[src/rtl/scmp_sin_tx_pkg.sv]
// scmp_uart_pkg: shared types and helpers for the SC/MP serial blocks.
//   tx_state_t : transmitter FSM states
//   DATA_BITS  : data bits per frame
//   calc_div   : rounded clock-cycles-per-bit for a clock/baud pair
package scmp_uart_pkg;

    typedef enum logic [1:0] {
        IDLE,
        START,
        DATA,
        STOP
    } tx_state_t;

    localparam int unsigned DATA_BITS = 8;

    function automatic int unsigned calc_div(input int unsigned clk_hz,
                                             input int unsigned baud);
        return (clk_hz + (baud / 2)) / baud;
    endfunction

endpackage

[src/rtl/scmp_sin_tx_if.sv]
// scmp_sin_tx_if: byte source -> transmitter handshake.
//   tx_data  : byte to send, sampled on accept
//   tx_valid : source has a byte on tx_data
//   tx_ready : transmitter holding register empty
// Accept = tx_valid & tx_ready at a rising clk_1m edge.
interface scmp_sin_tx_if;
    logic [7:0] tx_data;
    logic       tx_valid;
    logic       tx_ready;

    modport master (output tx_data, output tx_valid, input  tx_ready);
    modport slave  (input  tx_data, input  tx_valid, output tx_ready);
endinterface

[src/rtl/scmp_sin_tx_baud_div.sv]
// uart_baud_div: loadable bit-period down-counter.
//   clk_1m : clock, rising edge
//   rst_n  : asynchronous active-low reset (count cleared)
//   load   : reload count with DIV-1 at the next edge (wins over counting)
//   tick   : count == 0, i.e. last cycle of the current bit period
// Holds at zero when not reloaded.
module uart_baud_div #(
    parameter int unsigned DIV = 104
) (
    input  logic clk_1m,
    input  logic rst_n,
    input  logic load,
    output logic tick
);
    localparam int unsigned CW = (DIV > 2) ? $clog2(DIV) : 1;

    logic [CW-1:0] count;

    always_ff @(posedge clk_1m or negedge rst_n) begin
        if (!rst_n) begin
            count <= '0;
        end else if (load) begin
            count <= CW'(DIV - 1);
        end else if (count != '0) begin
            count <= count - 1'b1;
        end
    end

    assign tick = (count == '0);

endmodule

[src/rtl/scmp_sin_tx.sv]
// scmp_sin_tx: 8N1 (or 8N2) async serial transmitter driving the SC/MP sin pin.
//   clk_1m : 1 MHz clock, rising edge
//   rst_n  : asynchronous active-low reset; aborts any frame at once
//   tx     : byte handshake (slave side: tx_data, tx_valid in; tx_ready out)
//   tx_out : registered serial line, IDLE_LEVEL when idle
//   busy   : frame in progress or holding register full
// A one-byte holding register in front of the shifter lets frames run
// back-to-back: at the end of the stop bit a held byte goes straight to START.
module scmp_sin_tx
    import scmp_uart_pkg::*;
#(
    parameter int unsigned BIT_DIV    = 104,
    parameter int unsigned STOP_BITS  = 1,
    parameter logic        IDLE_LEVEL = 1'b1
) (
    input  logic              clk_1m,
    input  logic              rst_n,
    scmp_sin_tx_if.slave      tx,
    output logic              tx_out,
    output logic              busy
);
    localparam int unsigned IW = $clog2(DATA_BITS);

    tx_state_t         state, state_n;
    logic [7:0]        shift, shift_n;
    logic [7:0]        hold_data, hold_data_n;
    logic [IW-1:0]     bit_idx, bit_idx_n;
    logic              stop_cnt, stop_cnt_n;
    logic              tx_ready_q, tx_ready_n;
    logic              tx_out_n;
    logic              baud_load;
    logic              tick;
    logic              accept;

    uart_baud_div #(.DIV(BIT_DIV)) u_baud (
        .clk_1m (clk_1m),
        .rst_n  (rst_n),
        .load   (baud_load),
        .tick   (tick)
    );

    assign accept      = tx.tx_valid & tx_ready_q;
    assign tx.tx_ready = tx_ready_q;
    assign busy        = (state != IDLE) | ~tx_ready_q;

    always_ff @(posedge clk_1m or negedge rst_n) begin
        if (!rst_n) begin
            state      <= IDLE;
            shift      <= '0;
            hold_data  <= '0;
            bit_idx    <= '0;
            stop_cnt   <= 1'b0;
            tx_ready_q <= 1'b1;
            tx_out     <= IDLE_LEVEL;
        end else begin
            state      <= state_n;
            shift      <= shift_n;
            hold_data  <= hold_data_n;
            bit_idx    <= bit_idx_n;
            stop_cnt   <= stop_cnt_n;
            tx_ready_q <= tx_ready_n;
            tx_out     <= tx_out_n;
        end
    end

    always_comb begin
        state_n     = state;
        shift_n     = shift;
        hold_data_n = hold_data;
        bit_idx_n   = bit_idx;
        stop_cnt_n  = stop_cnt;
        tx_ready_n  = tx_ready_q;
        baud_load   = 1'b0;

        // A shifter load (needs hold full) and an accept (needs hold empty)
        // are mutually exclusive, so both may update tx_ready_n below.
        unique case (state)
            IDLE: begin
                if (!tx_ready_q) begin
                    shift_n    = hold_data;
                    tx_ready_n = 1'b1;
                    baud_load  = 1'b1;
                    state_n    = START;
                end
            end
            START: begin
                if (tick) begin
                    bit_idx_n = '0;
                    baud_load = 1'b1;
                    state_n   = DATA;
                end
            end
            DATA: begin
                if (tick) begin
                    shift_n   = shift >> 1;
                    baud_load = 1'b1;
                    if (bit_idx == IW'(DATA_BITS - 1)) begin
                        stop_cnt_n = 1'b0;
                        state_n    = STOP;
                    end else begin
                        bit_idx_n = bit_idx + 1'b1;
                    end
                end
            end
            STOP: begin
                if (tick) begin
                    if ((STOP_BITS == 2) && !stop_cnt) begin
                        stop_cnt_n = 1'b1;
                        baud_load  = 1'b1;
                    end else if (!tx_ready_q) begin
                        shift_n    = hold_data;
                        tx_ready_n = 1'b1;
                        baud_load  = 1'b1;
                        state_n    = START;
                    end else begin
                        state_n = IDLE;
                    end
                end
            end
            default: state_n = IDLE;
        endcase

        if (accept) begin
            hold_data_n = tx.tx_data;
            tx_ready_n  = 1'b0;
        end

        // Line level is registered from the next state so it changes on the
        // same edge the state does.
        unique case (state_n)
            START:   tx_out_n = ~IDLE_LEVEL;
            DATA:    tx_out_n = shift_n[0] ^ ~IDLE_LEVEL;
            default: tx_out_n = IDLE_LEVEL;
        endcase
    end

endmodule

[src/flat_wrapper.sv]
// flat-port wrapper written by rule: the top's interface ports become plain ports
module scmp_sin_tx_flat import scmp_uart_pkg::*;
#(
    parameter int unsigned BIT_DIV    = 104,
    parameter int unsigned STOP_BITS  = 1,
    parameter logic        IDLE_LEVEL = 1'b1
)
  (clk_1m, rst_n, tx_out, busy, tx_tx_data, tx_tx_valid, tx_tx_ready);
  scmp_sin_tx_if tx_i ();
  input  logic clk_1m;
  input  logic rst_n;
  output logic tx_out;
  output logic busy;
  input wire logic [$bits(tx_i.tx_data)-1:0] tx_tx_data;
  input wire logic [$bits(tx_i.tx_valid)-1:0] tx_tx_valid;
  output wire logic [$bits(tx_i.tx_ready)-1:0] tx_tx_ready;
  assign tx_i.tx_data = tx_tx_data;
  assign tx_i.tx_valid = tx_tx_valid;
  assign tx_tx_ready = tx_i.tx_ready;
  scmp_sin_tx #(.BIT_DIV(BIT_DIV), .STOP_BITS(STOP_BITS), .IDLE_LEVEL(IDLE_LEVEL)) u_core (.clk_1m(clk_1m), .rst_n(rst_n), .tx(tx_i), .tx_out(tx_out), .busy(busy));
endmodule
[config.mk]
export PLATFORM = asap7
export DESIGN_NAME = scmp_sin_tx_flat
export DESIGN_NICKNAME = d
export VERILOG_FILES = /design/src/rtl/scmp_sin_tx_pkg.sv /design/src/rtl/scmp_sin_tx_if.sv /design/src/rtl/scmp_sin_tx_baud_div.sv /design/src/rtl/scmp_sin_tx.sv /design/src/flat_wrapper.sv
export SDC_FILE = /design/constraint.sdc
export NUM_CORES = 1
export LEC_CHECK = 0
export ABC_AREA = 1
export BUFFER_PORTS_ARGS = -buffer_cell BUFx3_ASAP7_75t_R
export CAP_MARGIN = 20
export CORE_MARGIN = 2
export CORE_UTILIZATION = 33
export CORNER = BC
export DETAILED_ROUTE_END_ITERATION = 7
export PLACE_DENSITY = 0.55
export SETUP_SLACK_MARGIN = 2.0
export SYNTH_ARGS = -nofsm -noshare
export SYNTH_HDL_FRONTEND = slang
export SYNTH_HIERARCHICAL = 1
export SYNTH_MINIMUM_KEEP_SIZE = 0
export SYNTH_SLANG_ARGS = --single-unit
[constraint.sdc]
# times in ps, capacitances in fF
create_clock -name clk_1m -period 366 [get_ports clk_1m]
set_clock_uncertainty 15 [all_clocks]
set_input_delay 73.2 -clock clk_1m [delete_from_list [all_inputs] [get_ports clk_1m]]
set_output_delay 73.2 -clock clk_1m [all_outputs]
set_load 0.5 [all_outputs]
==> results of run 1 <==
power groups by stage:
stage / Combinational, mW / Sequential, mW / Clock (mW)
floorplan: 0.0405 / 0.129 / 0
global placement: 0.0494 / 0.130 / 0
detailed placement: 0.0493 / 0.130 / 0
CTS: 0.0494 / 0.127 / 0.104
global route: 0.0518 / 0.127 / 0.107
finish: 0.0489 / 0.126 / 0.102
path summary, 6_finish.rpt:
kind | startpoint | to | slack (ps) | cells past startpoint
max reg2reg | u_core/u_baud/count[0] | u_core/u_baud/count[5] | 57 | 13
min reg2reg | u_core/shift[7] | u_core/shift[7] | 24 | 1
min | u_core/shift[7] | u_core/shift[7] | 24 | 1
min in group asynchronous | rst_n | u_core/shift[3] | 24 | 1
max | u_core/u_baud/count[0] | u_core/u_baud/count[5] | 57 | 13
max in group asynchronous | rst_n | u_core/tx_out | 269 | 1
area by class of cell:
class	count	area, µm²	area share, %
Multi-Input combinational cell	122	13.06	42.48
Sequential cell	30	11.37	36.98
Timing Repair Buffer	14	1.225	3.983
Tie cell	30	1.312	4.267
Inverter	20	1.006	3.272
Tap cell	64	1.866	6.069
Clock buffer	7	0.8311	2.703
Clock inverter	1	0.07290	0.2371
kinds of logic after synthesis:
logic type             Yosys count
buffers and inverters           25
flip-flops                      30
AND/OR/NAND/NOR                 67
XOR/XNOR                         4
other                            2
AO/OA/AOI/OAI                   51
per-stage QoR:
step	hold slack [ps]	area, µm²	setup WS (ps)	power (mW)
2_1_floorplan	20.49	27.28	82.31	0.1695
3_3_place_gp	22.87	29.85	65.39	0.1792
3_5_place_dp	24.19	29.85	61.40	0.1791
4_1_cts	24.29	30.75	56.55	0.2797
5_1_grt	25.53	30.75	46.11	0.2863
6_report	23.82	30.75	56.87	0.2778
metal layers:
layer / up-vias / track usage [%]
M1: 630 / -
M2: 910 / 7.336
M3: 39 / 6.146
M4: 9 / 1.755
M5: 0 / 0.9852
M6: 0 / 0
M7: - / 0
sequential cells by signal, summed over array words and instances (netlist names):
signal and flops:
u_core/state 2, u_core/hold_data 8, u_core/tx_out 1, u_core/shift 8, u_core/u_baud/count 7, u_core/bit_idx 3
u_core/tx.tx_ready 1
cell usage after synthesis (all sizes together):
library cell	n
AND2	5
AND3	2
AO21	6
AOI21	7
AOI22	6
BUF	5
DFFASRHQN	30
INV	20
NAND2	28
NAND3	1
NOR2	28
NOR3	2
OA21	18
OAI21	13
OAI22	1
OR4	1
TIEHI	2
XNOR2	3
XOR2	1
==> impl_metrics.toml, run 1 <==
[yosys]
synth_cells = 179
synth_top_area_share_pct = 43.65
synthXorXnorAreaFrac_pct = 2.518
yosys.area.top_type = "DFFASRHQNx1"
synth_fa_ha_area_share_pct = 0
ys_types = 26
synthSimpleGateAreaFrac_pct = 25.69
synth_comb_area_leader = "simple AND/OR/NAND/NOR gates"
synthTopCellsByArea = "DFFASRHQNx1 (44%), NOR2x1 (8.4%), NAND2x1 (7.7%), OA21x2 (7.1%), OAI21x1 (5.8%)"
syn_area_per_cell_um2 = 0.1456
synth_warnings = 34
synth-seq-cells = 30
yosysSeqAreaShare_pct = 43.65
synth-compound-area-share_pct = 21.94
syn_area_um2 = 26.05

[detailed_routing]
dr.first_iter.drc_count = 34
top_layer_used = "M5"
wl_m4_um = 33
vias = 1588
vias_per_cell = 5.514
ant_nets = 0
wl_per_cell_um = 1.451
drc = 0
drt_wl_total_um = 418
wl_m2_um = 179
detail_route.first_pass.iterations = 2
routed-wl-m3_um = 195

[cts]
root_buffer = "BUFx2"
cts_resized = 0
cts_tree = "done"
cts_hold_buffers = 0
cts_max_level = 2
clockBufferDepth = 2
clk_pin_slew_ps = 23
clk_latency_ps = 38
post-cts-setup-buffer-count = 0
cts.sinks = 30
cts_inserted_buffers = 5

[min_path]
hp-class = "flop to flop"

[worst_setup_path]
worstPathMaxFanout = 8
worst-path-buf-inv = 3
cp_cell_sequence = "NAND2x2 -> NOR2x2 -> NAND3x2 -> INVx4 -> NOR2x1 -> INVx1 -> AND2x2 -> NAND2x2 -> NAND2x1 -> INVx1 -> OAI21x1 -> NOR2x1 -> NOR2x2"
cp.required_ps = 384
cp-end-kind = "flop"
crit_type = "flop to flop"
crit_family = "simple AND/OR/NAND/NOR gates"
critPathSlowestCell = "DFFASRHQNx1"
cp-start-kind = "flop"
cp_data_arrival_time_ps = 328
cp_slowest_stage_delay_ps = 61

[floorplan]
fp.dieH_um = 12.89
core_um2 = 76.05
rows = 32
die_w_um = 12.89
dieArea_um2 = 166.0
initial_utilization_pct = 34.26
ioPinCount = 14

[timing]
relSlewSlack_pct = 65.25
period_needed_ps = 309.1
final.period_utilization_pct = 84.46
tns_ps = 0
worst_pin_slew_ps = 111.2
finalSetupViolations = 0
fmax_ghz = 3.235
rsz0062_at_grt = "no"
hold_viol = 0
slew_viol_final = 0

[power_and_ir_drop]
p_sw_mw = 0.08064
p_seq_share_pct = 45.5
vdd_drop_max_mv = 2.116
power_leakage_nw = 17.11
p_comb_share_pct = 17.6
p_per_area_nw_per_um2 = 9034
clockPowerShare_pct = 36.9
intPower_mw = 0.1971
sw_frac_of_total_pct = 29.03

[job]
drv_cap = 0

[cells_and_area]
diodes = 0
fillCellCount = 407
drive_gt1_share_pct = 27.68
areaGrowthSynthToFinish_pct = 18.02
utilization_pct = 40.43
final_cell_count_no_fill = 288
layout.nets = 234
mostFrequentLayoutCells = "DFFASRHQNx1 (30), TIEHIx1 (30), NOR2x1 (25)"

[place]
io_buffers = 13
hpwl_um = 312.8
gp_congestion = 0.5034
dp.cells = 280

[grt]
grt_max_degree = 31
grt_pass1_vias = 1500
grtUsageTotal_pct = 3.312
grt_overflow_total = 0
grt_pass1_wl_um = 719

[outcome]
status = "finished clean"
Power figures use the tool's default switching activity.
==> run 2: changes to the inputs <==
- clock period: 366 -> 310 ps (I/O delays scaled with it)
==> run 2 against run 1 <==
Hold slack worse by 7.5 ps. Power up 15%. Sequential cell count unchanged. Clock power up 9%. Maximum frequency up 6.6%.
==> impl_metrics.toml, run 2 (synthesized netlist as in run 1, its figures left out) <==
[cells_and_area]
drive_gt1_share_pct = 28.00
mostFrequentLayoutCells = "DFFASRHQNx1 (30), TIEHIx1 (30), NOR2x1 (25)"
final_cell_count_no_fill = 289
stdcell_area_um2 = 30.78
diodes = 0
layout.nets = 235
areaGrowthSynthToFinish_pct = 18.13
utilization_pct = 40.47
reg_top3 = "u_core/hold_data x8, u_core/shift x8, u_core/u_baud/count x7"

[place]
place_area_um2 = 29.93
dp.cells = 281
io_buffers = 13
gp_congestion = 0.5028
hpwl_um = 306.7

[power_and_ir_drop]
power_leakage_nw = 17.14
vdd_drop_max_mv = 2.355
p_per_area_nw_per_um2 = 10360

[floorplan]
initial_utilization_pct = 34.26
dieArea_um2 = 166.0
rows = 32
ioPinCount = 14
core_um2 = 76.05
fp.dieH_um = 12.89
die_w_um = 12.89

[detailed_routing]
vias_per_cell = 5.429
ant_nets = 0
drt_wl_total_um = 412
detail_route.first_pass.iterations = 2
drc = 0
wl_per_cell_um = 1.426
vias = 1569
dr.first_iter.drc_count = 24

[timing]
tns_ps = 0
fmax_ghz = 3.448
worst_pin_slew_ps = 111.6
final.period_utilization_pct = 93.55
slew_viol_final = 0
hold_viol = 0
finalSetupViolations = 0
rsz0062_at_grt = "no"
period_needed_ps = 290.0
relSlewSlack_pct = 65.13

[grt]
grt_pass1_wl_um = 696
grt_pass1_vias = 1492
grt_overflow_total = 0
grtUsageTotal_pct = 3.256
grt_max_degree = 31

[min_path]
hp-class = "input pin to asynchronous set/reset pin"

[cts]
cts_tree = "done"
clk_latency_ps = 37
cts_max_level = 2
cts_hold_buffers = 0
cts_resized = 0
root_buffer = "BUFx2"
cts.sinks = 30
clockBufferDepth = 2
post-cts-setup-buffer-count = 0
cts_inserted_buffers = 5
clk_pin_slew_ps = 21

[outcome]
status = "finished clean"

[worst_setup_path]
r2r_cells = 13
cp.required_ps = 328
startpoint = "u_core/u_baud/count[0]"
cp-start-kind = "flop"
worstPathMaxFanout = 6
crit_end = "u_core/u_baud/count[5]"
timing.rr.end = "u_core/u_baud/count[5]"
r2r-start = "u_core/u_baud/count[0]"
cp-end-kind = "flop"
r2r_setup_slack_ps = 20
cp_data_arrival_time_ps = 308
crit_type = "flop to flop"

[job]
drv_cap = 0
==> run 2: changes by cell type in the layout (fill, tap and decap cells not counted) <==
cell    change
INVx3       -1
BUFx8       +1
BUFx3       +1
BUFx2       +1
BUFx12      -1
==> run 2: metrics by stage <==
step,hold slack (ps),total power [mW],worst slack [ps]
after floorplan,20.49,0.2001,26.31
after global placement,23.19,0.2112,26.81
after detailed placement,22.81,0.2115,24.50
after CTS,16.93,0.3215,20.26
after global routing,13.43,0.3282,7.685
final,16.35,0.3187,20.01
==> run 2: area by class of cell <==
| cell class | instances | area (µm²) |
|---|---|---|
| timing repair buffer | 15 | 1.312 |
| tap | 64 | 1.866 |
| inverter | 20 | 1.006 |
| multi-input combinational | 122 | 13.06 |
| clock buffer | 8 | 0.8456 |
| tie | 30 | 1.312 |
| sequential | 30 | 11.37 |
| fill | 410 | 45.27 |
==> run 2: where the power goes <==
part           internal, mW  switching (mW)  total [mW]
logic                0.0293          0.0283      0.0577
clock network        0.0618          0.0497       0.111
registers             0.137          0.0129       0.150
total                 0.228          0.0909       0.319
==> run 2: how the worst min path moves through the flow <==
stage / slack, ps / depth (start not counted) / endpoint / startpoint
5_1_grt: 13 / 1 / u_core/shift[3] / rst_n
2_1_floorplan: 20 / 1 / u_core/shift[7] / u_core/shift[7]
6_report: 16 / 1 / u_core/u_baud/count[4] / rst_n
3_3_place_gp: 23 / 1 / u_core/shift[7] / u_core/shift[7]
4_1_cts: 17 / 1 / u_core/shift[3] / rst_n
3_5_place_dp: 23 / 1 / u_core/shift[7] / u_core/shift[7]
==> run 2: critical path, stage by stage, from the launching register on <==
cell and delay (ps):
DFFASRHQNx1 61, NAND2x2 23, NOR2x2 18, NAND3x2 20
INVx4 12, NOR2x1 13, INVx1 16, AND2x2 21
NAND2x2 10, NAND2x1 17, INVx1 25, OAI21x1 13
NOR2x1 13, NOR2x2 7
==> run 2: routing by layer <==
| layer | track usage [%] | up-vias | routed length, µm |
|---|---|---|---|
| M1 | - | 632 | - |
| M2 | 7.129 | 885 | 172 |
| M3 | 6.128 | 41 | 200 |
| M4 | 1.755 | 11 | 32 |
| M5 | 0.9113 | 0 | 7 |
| M6 | 0 | 0 | 0 |
| M7 | 0 | - | 0 |
==> run 3: changes to the inputs <==
--- a/config.mk
+++ b/config.mk
@@ -9,9 +9,11 @@
 export BUFFER_PORTS_ARGS = -buffer_cell BUFx3_ASAP7_75t_R
 export CAP_MARGIN = 20
+export CELL_PAD_IN_SITES_DETAIL_PLACEMENT = 1
+export CELL_PAD_IN_SITES_GLOBAL_PLACEMENT = 1
 export CORE_MARGIN = 2
 export CORE_UTILIZATION = 33
 export CORNER = BC
 export DETAILED_ROUTE_END_ITERATION = 7
-export PLACE_DENSITY = 0.55
+export PLACE_DENSITY = 0.63
 export SETUP_SLACK_MARGIN = 2.0
 export SYNTH_ARGS = -nofsm -noshare
--- a/constraint.sdc
+++ b/constraint.sdc
@@ -4,3 +4,3 @@
 set_input_delay 62 -clock clk_1m [delete_from_list [all_inputs] [get_ports clk_1m]]
 set_output_delay 62 -clock clk_1m [all_outputs]
-set_load 0.5 [all_outputs]
+set_load 5 [all_outputs]
==> run 3 against run 2 <==
Sequential power is essentially flat. Largest power group unchanged. Core utilization is the same. Register-to-register slack gained 2 ps. Critical path depth is the same. Hold slack lost 1.4 ps. Largest cell class unchanged. Clock power is essentially flat. Maximum frequency grew 0.55%.
==> impl_metrics.toml, run 3 (synthesized netlist as in run 1, its figures left out) <==
[power_and_ir_drop]
p_seq_share_pct = 46.6
vdd_drop_max_mv = 1.886
sw_frac_of_total_pct = 28.97
power_leakage_nw = 17.14
p_sw_mw = 0.09297
clockPowerShare_pct = 35.1
p_comb_share_pct = 18.3
p_per_area_nw_per_um2 = 10420
intPower_mw = 0.2279

[detailed_routing]
vias_per_cell = 5.439
ant_nets = 0
drc = 0
dr.first_iter.drc_count = 46
wl_per_cell_um = 1.453
detail_route.first_pass.iterations = 2
vias = 1572
drt_wl_total_um = 420

[timing]
worst_pin_slew_ps = 112.3
final.period_utilization_pct = 93.03
period_needed_ps = 288.4
rsz0062_at_grt = "no"
hold_viol = 0
finalSetupViolations = 0
relSlewSlack_pct = 64.91
fmax_ghz = 3.467
tns_ps = 0
slew_viol_final = 0

[worst_setup_path]
critPathSlowestCell = "DFFASRHQNx1"
cp_cell_sequence = "NAND2x2 -> NOR2x2 -> NAND3x2 -> INVx4 -> NOR2x1 -> INVx1 -> AND2x2 -> NAND2x2 -> NAND2x1 -> INVx1 -> OAI21x1 -> NOR2x1 -> NOR2x2"
r2r-start = "u_core/u_baud/count[0]"
cp_slowest_stage_delay_ps = 60
timing.rr.end = "u_core/u_baud/count[5]"
r2r_cells = 13
cp-start-kind = "flop"
worstPathMaxFanout = 6
r2r_setup_slack_ps = 22
cp-end-kind = "flop"
cp.required_ps = 330
cp_data_arrival_time_ps = 308
crit_type = "flop to flop"

[cts]
cts.sinks = 30
clockBufferDepth = 2
clk_latency_ps = 37
root_buffer = "BUFx2"
post-cts-setup-buffer-count = 0
cts_tree = "done"
cts_hold_buffers = 0
clk_pin_slew_ps = 22
cts_inserted_buffers = 5
cts_resized = 0
cts_max_level = 2

[min_path]
hp-class = "input pin to asynchronous set/reset pin"

[cells_and_area]
multi_input_area_um2 = 13.06
reg_top3 = "u_core/hold_data x8, u_core/shift x8, u_core/u_baud/count x7"
drive_gt1_share_pct = 28.00
areaGrowthSynthToFinish_pct = 18.13
fillCellCount = 472
layout.nets = 235
final_cell_count_no_fill = 289
seqCellArea_um2 = 11.37
mostFrequentLayoutCells = "DFFASRHQNx1 (30), TIEHIx1 (30), NOR2x1 (25)"
diodes = 0

[floorplan]
rows = 32
core_um2 = 76.05
initial_utilization_pct = 34.26
dieArea_um2 = 166.0
die_w_um = 12.89
ioPinCount = 14
fp.dieH_um = 12.89

[grt]
grt_max_degree = 31
grt_pass1_wl_um = 742
grtUsageTotal_pct = 3.428
grt_pass1_vias = 1580
grt_overflow_total = 0

[job]
drv_cap = 0

[outcome]
status = "finished clean"

[place]
io_buffers = 13
gp_congestion = 0.5110
dp.cells = 281
hpwl_um = 323.8
==> run 3: through the flow <==
stage / power (mW) / setup WS (ps) / util, % / area [µm²] / hold slack, ps
5_1_grt: 0.3321 / 8.246 / 40.47 / 30.78 / 13.52
3_3_place_gp: 0.2122 / 25.82 / 39.36 / 29.93 / 22.95
2_1_floorplan: 0.2008 / 26.31 / - / 27.28 / 20.49
6_report: 0.3209 / 21.60 / 40.47 / 30.78 / 14.91
3_5_place_dp: 0.2124 / 23.46 / 39.36 / 29.93 / 22.60
4_1_cts: 0.3245 / 22.05 / 40.47 / 30.78 / 15.00
==> run 3: per-layer routing <==
metal	wire length, µm	vias up	GRT usage, %	share of wire, %
M7	0	-	0	0
M6	0	0	0	0
M5	10	0	1.010	2.4
M4	32	11	1.923	7.6
M3	202	33	6.402	48
M2	175	897	7.452	42
M1	-	631	-	-
==> run 3: power groups by stage <==
stage	clock network, mW	registers [mW]	logic (mW)
floorplan	0	0.152	0.0486
global placement	0	0.154	0.0585
detailed placement	0	0.153	0.0591
CTS	0.116	0.149	0.0593
global route	0.119	0.150	0.0624
finish	0.113	0.149	0.0587
==> run 3: worst max path at each step <==
stage,startpoint,to,cells after the start
floorplan,u_core/u_baud/count[0],u_core/u_baud/count[5],14
global placement,u_core/u_baud/count[0],u_core/u_baud/count[5],13
detailed placement,u_core/u_baud/count[0],u_core/u_baud/count[5],13
CTS,u_core/u_baud/count[0],u_core/u_baud/count[5],13
global route,u_core/u_baud/count[0],u_core/u_baud/count[5],13
finish,u_core/u_baud/count[0],u_core/u_baud/count[5],13
==> run 3: area by class of cell <==
cell class | instances | area share (%)
sequential | 30 | 36.95
clock buffer | 8 | 2.748
timing repair buffer | 15 | 4.263
tap | 64 | 6.063
inverter | 20 | 3.269
multi-input combinational | 122 | 42.44
tie | 30 | 4.263
==> run 3: worst max-delay path: cells and delay by family (launching register included) <==
family / cells / cell delay (ps)
AND/OR/NAND/NOR: 9 / 142
flip-flops: 1 / 60
buffers and inverters: 3 / 52
AO/OA/AOI/OAI: 1 / 13
